===== config.mk =====
export PLATFORM = asap7
export DESIGN_NAME = mod_74x161_chain
export DESIGN_NICKNAME = d
export VERILOG_FILES = /design/src/rtl/mod_74x161_chain.sv
export SDC_FILE = /design/constraint.sdc
export NUM_CORES = 1
export LEC_CHECK = 0
export BUFFER_PORTS_ARGS = -buffer_cell BUFx4_ASAP7_75t_R
export CELL_PAD_IN_SITES_DETAIL_PLACEMENT = 0
export CELL_PAD_IN_SITES_GLOBAL_PLACEMENT = 1
export CORE_ASPECT_RATIO = 1.1
export CORE_MARGIN = 0.75
export CORE_UTILIZATION = 35
export CORNER = BC
export DETAILED_ROUTE_END_ITERATION = 12
export PLACE_DENSITY = 0.85
export SLEW_MARGIN = 20
export SYNTH_ARGS = -nofsm -noshare
export SYNTH_HDL_FRONTEND = slang
export SYNTH_SLANG_ARGS = --single-unit

===== constraint.sdc =====
# times in ps, capacitances in fF
create_clock -name CLK -period 190 [get_ports CLK]
set_input_delay 9.5 -clock CLK [delete_from_list [all_inputs] [get_ports CLK]]
set_output_delay 9.5 -clock CLK [all_outputs]
set_load 0.5 [all_outputs]

===== src/rtl/mod_74x161_chain.sv =====
// Cascade of 74x161 synchronous 4-bit counters forming a WIDTH-bit up-counter.
// Carry ripples combinationally from nibble to nibble through each stage's RCO/ENT.

module mod_74x161_nib (
    input  logic       clk,
    input  logic       clr_n,
    input  logic       load_n,
    input  logic       enp,
    input  logic       ent,
    input  logic [3:0] d,
    output logic [3:0] q,
    output logic       rco
);
    always_ff @(posedge clk or negedge clr_n) begin
        if (!clr_n)
            q <= '0;
        else if (!load_n)
            q <= d;
        else if (enp && ent)
            q <= q + 4'd1;
    end

    // RCO depends only on ENT and the stored count, never on ENP or LOAD_n.
    assign rco = ent && (q == 4'hF);
endmodule

module mod_74x161_chain #(
    parameter  int WIDTH = 8,
    localparam int NIB   = WIDTH / 4
) (
    input  logic             CLK,
    input  logic             CLR_n,
    input  logic             LOAD_n,
    input  logic             ENP,
    input  logic             ENT,
    input  logic [WIDTH-1:0] D,
    output logic [WIDTH-1:0] Q,
    output logic             RCO,
    output logic [NIB-1:0]   RCO_NIB
);
    logic [NIB-1:0][3:0] q_nib;
    logic [NIB:0]        ent_chain;

    // Stage i is enabled by the carry of stage i-1; stage 0 takes ENT directly.
    assign ent_chain[0] = ENT;

    for (genvar i = 0; i < NIB; i++) begin : g_nib
        mod_74x161_nib u_nib (
            .clk    (CLK),
            .clr_n  (CLR_n),
            .load_n (LOAD_n),
            .enp    (ENP),
            .ent    (ent_chain[i]),
            .d      (D[4*i +: 4]),
            .q      (q_nib[i]),
            .rco    (ent_chain[i+1])
        );
    end

    assign Q       = q_nib;
    assign RCO_NIB = ent_chain[NIB:1];
    assign RCO     = ent_chain[NIB];
endmodule


==> metrics.txt, run 1 <==
# TYPE chip_impl_metric gauge
chip_impl_metric{name="floorplan.core_area",unit="µm²"} 19.83
chip_impl_info{name="critical-path-top-delay-family",value="simple AND/OR/NAND/NOR gates"} 1
chip_impl_metric{name="post_layout_net_count",unit=""} 110
chip_impl_metric{name="tns",unit="ps"} 0
chip_impl_metric{name="route.vias.total",unit=""} 592
chip_impl_metric{name="cp_num_cells",unit=""} 4
chip_impl_info{name="worstHoldPathType",value="in2async"} 1
chip_impl_metric{name="cts.clk_slew.worst_paths",unit="ps"} 12
chip_impl_metric{name="max-vdd-ir-drop",unit="µV"} 3715
chip_impl_metric{name="totalPowerFinal",unit="µW"} 167.1
chip_impl_info{name="commonest_cells_after_routing_fill_and_taps_aside",value="23 x BUFx4, 11 x INVx1, 8 x BUFx2, 8 x DFFASRHQNx1, 8 x TIEHIx1"} 1
chip_impl_metric{name="synth_cells",unit=""} 56
chip_impl_metric{name="grt_first_pass_wirelength",unit="µm"} 259
chip_impl_info{name="crit_path_end_kind",value="output port"} 1
chip_impl_metric{name="first_global_vias",unit=""} 647
chip_impl_metric{name="ant_nets",unit=""} 0
chip_impl_info{name="status",value="finished, final reports clean"} 1
chip_impl_metric{name="crit_required",unit="ps"} 181
chip_impl_metric{name="crit_fanout",unit=""} 3
chip_impl_info{name="crit_type",value="reg2out"} 1
chip_impl_metric{name="largest_reg_flops",unit=""} 8
chip_impl_metric{name="finalSetupViolCount",unit=""} 0
chip_impl_info{name="ys_top_cells_by_area",value="DFFASRHQNx1 41%, AO21x1 7.1%, XNOR2x1 7.1%, INVx1 6.5%, AND2x2 5.9%"} 1
chip_impl_metric{name="timing.fmax",unit="GHz"} 5.636
chip_impl_metric{name="worstPathArrival",unit="ps"} 168
chip_impl_metric{name="synth_area_per_cell",unit="µm²"} 0.1317
chip_impl_metric{name="die_w",unit="µm"} 5.877
chip_impl_metric{name="placement.setup.worst_slack",unit="ps"} 24.29
chip_impl_metric{name="htree_num_levels",unit=""} 1
chip_impl_metric{name="cts-resized-gates",unit=""} 0
chip_impl_metric{name="vias_per_cell",unit=""} 4.589
chip_impl_metric{name="tightest_slew",unit="ps"} 37.32
chip_impl_metric{name="num_cts_buffers",unit=""} 3
chip_impl_metric{name="ctsLongestPathBuffers",unit=""} 2
chip_impl_info{name="final_common_cell",value="BUFx4"} 1
chip_impl_metric{name="skew",unit="ps"} 1.405
chip_impl_metric{name="slowest_cell_delay_on_critical_path",unit="ps"} 49
chip_impl_metric{name="share_of_final_layout_standard_cells_stronger_than_drive_strength_1",unit="%"} 50.53
chip_impl_metric{name="yosysTopAreaCellShare",unit="%"} 41.11
chip_impl_metric{name="worst-path-buf-inv",unit=""} 2
chip_impl_info{name="rr_endpoint",value="g_nib[1].u_nib.q[2]"} 1
chip_impl_metric{name="dieHeight",unit="µm"} 6.315
chip_impl_metric{name="num-fill-cells",unit=""} 132
chip_impl_metric{name="fin_crit",unit="ps"} 177.4
chip_impl_metric{name="setup_ws",unit="ps"} 12.58
chip_impl_metric{name="drt_iter0_markers",unit=""} 5
chip_impl_info{name="synthDominantAreaCellType",value="DFFASRHQNx1"} 1
chip_impl_metric{name="grt_start_max_net_pins",unit=""} 10
chip_impl_info{name="worstSetupStartpointType",value="flip-flop"} 1
chip_impl_info{name="registers_with_the_most_flip_flops",value="g_nib.u_nib.q (8)"} 1
chip_impl_metric{name="synth-seq-area-share",unit="%"} 41.11
chip_impl_metric{name="fin_crit_sh",unit="%"} 93.38
chip_impl_metric{name="lkg_pwr",unit="nW"} 6.209
chip_impl_metric{name="count_of_maximum_capacitance_violations",unit=""} 0
chip_impl_info{name="critical-path-top-cell-by-count",value="OR4x2"} 1
chip_impl_metric{name="gp_congestion",unit=""} 0.4672
chip_impl_metric{name="start_util",unit="%"} 37.20
chip_impl_metric{name="synth_cell_type_count",unit=""} 19
chip_impl_metric{name="yosysWarningCount",unit=""} 1
chip_impl_metric{name="row_count",unit=""} 17
chip_impl_metric{name="number_of_drc_violations_after_detailed_routing",unit=""} 0
chip_impl_metric{name="io_buffer_count",unit=""} 23
chip_impl_metric{name="routed_wl",unit="µm"} 146
chip_impl_metric{name="drt_pre_antenna_iters",unit=""} 2
chip_impl_info{name="grt_setup_unrepaired",value="false"} 1
chip_impl_info{name="worstPathCellList",value="OR4x2, OR4x2, INVx1, BUFx4"} 1
chip_impl_info{name="timing.critical_path.slowest_stage_cell",value="DFFASRHQNx1"} 1
chip_impl_metric{name="finalCoreUtilization",unit="%"} 59.19
chip_impl_metric{name="reg2reg_depth",unit=""} 5
chip_impl_metric{name="worstSkewPairLatency",unit="ps"} 27
chip_impl_metric{name="slew_headroom",unit="%"} 88.34
chip_impl_metric{name="power_density",unit="nW/µm²"} 14230
chip_impl_info{name="endpoint",value="RCO"} 1
chip_impl_metric{name="area_growth",unit="%"} 59.10
chip_impl_info{name="r2r-start",value="g_nib[0].u_nib.q[3]"} 1
chip_impl_metric{name="num_io_pins",unit=""} 24
chip_impl_info{name="crit_path_launch",value="g_nib[0].u_nib.q[3]"} 1
chip_impl_metric{name="total_number_of_clock_tree_sinks",unit=""} 8
chip_impl_metric{name="summed_instance_area_of_the_synthesized_netlist",unit="µm²"} 7.377
chip_impl_metric{name="reg2reg_slack",unit="ps"} 17
chip_impl_metric{name="detailedPlacementHpwl",unit="µm"} 114.5
chip_impl_info{name="cts_root_buf",value="BUFx2"} 1
chip_impl_metric{name="timing_hold_violations_final",unit=""} 0
chip_impl_info{name="regMostFlops",value="g_nib.u_nib.q"} 1
chip_impl_info{name="cts_tree",value="done"} 1
chip_impl_metric{name="dieArea",unit="µm²"} 37.11
chip_impl_metric{name="global_route.usage.total",unit="%"} 5.509
chip_impl_metric{name="overflow",unit=""} 0
chip_impl_metric{name="timing.final.max_slew_violations",unit=""} 0
chip_impl_metric{name="synth.ff_latch_count",unit=""} 8
chip_impl_metric{name="antenna_fix_cells",unit=""} 0
chip_impl_metric{name="wire_per_inst",unit="µm"} 1.132
## metal layers
layer / GRT usage [%] / wire length [µm] / vias up
M6: 0 / 0 / 0
M2: 10.50 / 53 / 299
M4: 2.431 / 14 / 11
M7: 0 / 0 / -
M5: 2.910 / 6 / 0
M1: - / - / 245
M3: 11.21 / 71 / 37
## worst min-delay path by stage
| stage | from | endpoint | slack [ps] | depth (start not counted) |
|---|---|---|---|---|
| finish | CLR_n | g_nib[0].u_nib.q[2] | 6 | 3 |
| global route | CLR_n | g_nib[0].u_nib.q[2] | 6 | 3 |
| CTS | LOAD_n | g_nib[0].u_nib.q[0] | 6 | 2 |
| detailed placement | CLR_n | g_nib[0].u_nib.q[2] | 15 | 1 |
| global placement | CLR_n | g_nib[0].u_nib.q[2] | 15 | 1 |
| floorplan | CLR_n | g_nib[0].u_nib.q[0] | -7 | 0 |
## logic make-up after synthesis
kind of cell	Yosys count	synth area share (%)
and+or+nand+nor	16	20.95
buffers and inverters	14	9.486
AOI/OAI and AO/OA	12	16.40
DFF	8	41.11
xor gates and xnor gates	5	11.46
other	1	0.5929
## timing repair
action                                  CTS  global route
setup buffers                             2             2
endpoints found under the setup margin    2             2
cloned                                    0             0
hold buffers                              5             0
hold endpoints to repair                 11             0
pin swaps                                 1             1
## cell type report
cell class	count	area, µm²	share of cell area [%]
Clock buffer	3	0.2187	1.863
Inverter	11	0.4811	4.099
Multi-Input combinational cell	33	3.601	30.68
Sequential cell	8	3.033	25.84
Tap cell	34	0.9914	8.447
Tie cell	8	0.3499	2.981
Timing Repair Buffer	32	3.062	26.09
## per-stage QoR
step / std cells / hold WS (ps) / cell area [µm²]
after floorplan: 63 / -7.404 / 7.684
after global placement: 117 / 15.02 / 10.80
after detailed placement: 117 / 15.27 / 10.80
after CTS: 127 / 5.723 / 11.56
after global routing: 129 / 6.424 / 11.74
final: 129 / 5.771 / 11.74
## report_power, final
part,switching [mW],internal [mW],total [mW]
logic,0.0224,0.0389,0.0614
registers,0.00557,0.0579,0.0635
clock network,0.0211,0.0212,0.0422
## synth_stat cells
cell	instances
INVx1	11
DFFASRHQNx1	8
AO21x1	6
AND2x2	5
BUFx2	3
OAI21x1	3
OR3x1	3
XNOR2x1	3
AND3x1	2
OR4x2	2
XNOR2x2	2
AO21x2	1
AO22x1	1
NAND2x2	1
NOR2x1	1
OA21x2	1
OR3x2	1
OR4x1	1
TIEHIx1	1
## tightest hold or removal path, stage by stage
cell and delay [ps]:
BUFx2 10, BUFx4 16, BUFx2 21
Power figures use the tool's default switching activity.
==> run 2: changes to the inputs <==
--- a/config.mk
+++ b/config.mk
@@ -15,4 +15,5 @@
 export DETAILED_ROUTE_END_ITERATION = 12
 export PLACE_DENSITY = 0.85
+export SETUP_SLACK_MARGIN = 10.0
 export SLEW_MARGIN = 20
 export SYNTH_ARGS = -nofsm -noshare
==> constraint.sdc (replaced) <==
# times in ps, capacitances in fF
create_clock -name CLK -period 190 [get_ports CLK]
set_input_delay 9.5 -clock CLK [delete_from_list [all_inputs] [get_ports CLK]]
set_output_delay 9.5 -clock CLK [all_outputs]
set_load 1 [all_outputs]
==> run 2 against run 1 <==
Compared with the run above: setup slack better by 1.7 ps; largest power group unchanged; final area grew 0.12%; first-iteration DRC count fell by 20%; critical path type unchanged.
==> metrics.txt, run 2 (synthesized netlist as in run 1, its figures left out) <==
# TYPE chip_impl_metric gauge
chip_impl_metric{name="dieArea",unit="µm²"} 37.11
chip_impl_metric{name="routed_wl",unit="µm"} 145
chip_impl_info{name="worstSetupStartpointType",value="flip-flop"} 1
chip_impl_metric{name="totalPowerFinal",unit="µW"} 169.1
chip_impl_metric{name="drt_iter0_markers",unit=""} 4
chip_impl_metric{name="ant_nets",unit=""} 0
chip_impl_info{name="rr_endpoint",value="g_nib[1].u_nib.q[2]"} 1
chip_impl_metric{name="num_io_pins",unit=""} 24
chip_impl_info{name="crit_type",value="reg2out"} 1
chip_impl_metric{name="antenna_fix_cells",unit=""} 0
chip_impl_metric{name="dieHeight",unit="µm"} 6.315
chip_impl_metric{name="comb_pwr_share",unit="%"} 37.1
chip_impl_metric{name="dpl_cell_area",unit="µm²"} 10.80
chip_impl_metric{name="num_cts_buffers",unit=""} 3
chip_impl_metric{name="detailedPlacementHpwl",unit="µm"} 113.9
chip_impl_metric{name="global_route.usage.total",unit="%"} 5.666
chip_impl_info{name="grt_setup_unrepaired",value="true"} 1
chip_impl_metric{name="reg2reg_depth",unit=""} 5
chip_impl_metric{name="crit_fanout",unit=""} 3
chip_impl_metric{name="start_util",unit="%"} 37.20
chip_impl_metric{name="drt_pre_antenna_iters",unit=""} 2
chip_impl_metric{name="power_density",unit="nW/µm²"} 14390
chip_impl_info{name="commonest_cells_after_routing_fill_and_taps_aside",value="23 x BUFx4, 10 x INVx1, 8 x BUFx2, 8 x DFFASRHQNx1, 8 x TIEHIx1"} 1
chip_impl_metric{name="grt_first_pass_wirelength",unit="µm"} 263
chip_impl_info{name="regMostFlops",value="g_nib.u_nib.q"} 1
chip_impl_metric{name="grt_start_max_net_pins",unit=""} 10
chip_impl_metric{name="fin_area",unit="µm²"} 11.75
chip_impl_metric{name="switching_power",unit="µW"} 51.20
chip_impl_info{name="worstPathCellList",value="OR4x2, OR4x2, INVx2, BUFx4"} 1
chip_impl_info{name="final_common_cell",value="BUFx4"} 1
chip_impl_info{name="crit_path_end_kind",value="output port"} 1
chip_impl_info{name="status",value="finished, final reports clean"} 1
chip_impl_metric{name="io_buffer_count",unit=""} 23
chip_impl_metric{name="skew",unit="ps"} 1.233
chip_impl_metric{name="timing.final.max_slew_violations",unit=""} 0
chip_impl_metric{name="cts.clk_slew.worst_paths",unit="ps"} 12
chip_impl_metric{name="vias_per_cell",unit=""} 4.713
chip_impl_metric{name="post_layout_net_count",unit=""} 110
chip_impl_metric{name="slowest_cell_delay_on_critical_path",unit="ps"} 49
chip_impl_metric{name="htree_num_levels",unit=""} 1
chip_impl_metric{name="worstSkewPairLatency",unit="ps"} 28
chip_impl_metric{name="timing.fmax",unit="GHz"} 5.691
chip_impl_info{name="cts_tree",value="done"} 1
chip_impl_metric{name="floorplan.core_area",unit="µm²"} 19.83
chip_impl_metric{name="die_w",unit="µm"} 5.877
chip_impl_metric{name="tns",unit="ps"} 0
chip_impl_info{name="timing.critical_path.slowest_stage_cell",value="DFFASRHQNx1"} 1
chip_impl_metric{name="count_of_maximum_capacitance_violations",unit=""} 0
chip_impl_metric{name="slew_headroom",unit="%"} 88.29
chip_impl_metric{name="worstPathArrival",unit="ps"} 166
chip_impl_metric{name="wire_per_inst",unit="µm"} 1.124
chip_impl_info{name="crit_path_launch",value="g_nib[0].u_nib.q[2]"} 1
chip_impl_metric{name="timing_hold_violations_final",unit=""} 0
chip_impl_metric{name="power.share.switching",unit="%"} 30.28
chip_impl_metric{name="fin_crit_sh",unit="%"} 92.48
chip_impl_info{name="critical-path-top-cell-by-count",value="OR4x2"} 1
chip_impl_metric{name="max-vdd-ir-drop",unit="µV"} 3800
chip_impl_metric{name="total_number_of_clock_tree_sinks",unit=""} 8
chip_impl_info{name="worstHoldPathType",value="in2async"} 1
chip_impl_metric{name="final_worst_hold_slack",unit="ps"} 5.481
chip_impl_metric{name="row_count",unit=""} 17
chip_impl_metric{name="fin_crit",unit="ps"} 175.7
chip_impl_metric{name="crit_required",unit="ps"} 181
chip_impl_metric{name="seqPwrFrac",unit="%"} 37.4
chip_impl_metric{name="reg2reg_slack",unit="ps"} 18
chip_impl_metric{name="tightest_slew",unit="ps"} 37.48
chip_impl_metric{name="num-fill-cells",unit=""} 122
chip_impl_metric{name="lkg_pwr",unit="nW"} 6.227
chip_impl_metric{name="internal_power",unit="µW"} 117.9
chip_impl_metric{name="first_global_vias",unit=""} 610
chip_impl_metric{name="area_growth",unit="%"} 59.30
chip_impl_metric{name="share_of_final_layout_standard_cells_stronger_than_drive_strength_1",unit="%"} 51.58
chip_impl_metric{name="finalSetupViolCount",unit=""} 0
chip_impl_metric{name="largest_reg_flops",unit=""} 8
chip_impl_info{name="cts_root_buf",value="BUFx2"} 1
chip_impl_metric{name="route.vias.total",unit=""} 608
chip_impl_metric{name="ctsLongestPathBuffers",unit=""} 2
chip_impl_metric{name="overflow",unit=""} 0
chip_impl_info{name="r2r-start",value="g_nib[0].u_nib.q[2]"} 1
chip_impl_info{name="registers_with_the_most_flip_flops",value="g_nib.u_nib.q (8)"} 1
chip_impl_metric{name="gp_congestion",unit=""} 0.4674
chip_impl_metric{name="number_of_drc_violations_after_detailed_routing",unit=""} 0
chip_impl_metric{name="power.clock.fraction",unit="%"} 25.6
## run 2: changes by cell type in the layout (fill, tap and decap cells not counted)
| cell | delta |
|---|---|
| INVx2 | +1 |
| INVx1 | -1 |
## run 2: power groups by stage
stage / clock network, mW / registers [mW] / logic, mW
2_1_floorplan: 0 / 0.0653 / 0.0309
3_3_place_gp: 0 / 0.0659 / 0.0545
3_5_place_dp: 0 / 0.0661 / 0.0546
4_1_cts: 0.0437 / 0.0632 / 0.0633
5_1_grt: 0.0465 / 0.0638 / 0.0660
6_report: 0.0432 / 0.0632 / 0.0627
## run 2: how the worst max path moves through the flow
stage,end,slack [ps],cells after the start
3_3_place_gp,g_nib[1].u_nib.q[2],26,4
6_report,RCO,14,4
4_1_cts,RCO,12,4
5_1_grt,RCO_NIB[1],9,4
2_1_floorplan,g_nib[1].u_nib.q[2],29,4
3_5_place_dp,g_nib[1].u_nib.q[2],24,4
## run 2: what timing repair did
action / 4_1_cts / 5_1_grt
hold buffers: 5 / 0
endpoints found under the setup margin: 2 / 2
hold endpoints to repair: 11 / 0
gates resized for setup: 0 / 1
pin swaps: 1 / 2
setup buffers: 4 / 0
## run 2: stage by stage
| step | setup WS [ps] | instances | util, % |
|---|---|---|---|
| global placement | 26.16 | 117 | 54.49 |
| finish | 14.30 | 129 | 59.26 |
| detailed placement | 24.49 | 117 | 54.49 |
| CTS | 11.99 | 129 | 59.19 |
| global route | 8.643 | 129 | 59.26 |
| floorplan | 28.75 | 63 | - |
## run 2: cell type report
type                            count  area (µm²)  area share [%]
Clock buffer                        3      0.2187           1.861
Inverter                           11      0.4957           4.218
Multi-Input combinational cell     33       3.601           30.65
Sequential cell                     8       3.033           25.81
Tap cell                           34      0.9914           8.437
Tie cell                            8      0.3499           2.978
Timing Repair Buffer               32       3.062           26.05
## run 2: worst max-delay path: cells and delay by family (launching register included)
| kind | cells | cell delay, ps |
|---|---|---|
| buffers and inverters | 2 | 23 |
| DFF | 1 | 49 |
| and+or+nand+nor | 2 | 66 |
## run 2: per-layer routing
metal | track usage (%) | share of wire, % | wire length [µm]
M2 | 11.11 | 37 | 53
M3 | 10.95 | 49 | 71
M4 | 2.662 | 8.3 | 12
M5 | 3.260 | 4.8 | 7
M6 | 0 | 0 | 0
M7 | 0 | 0 | 0
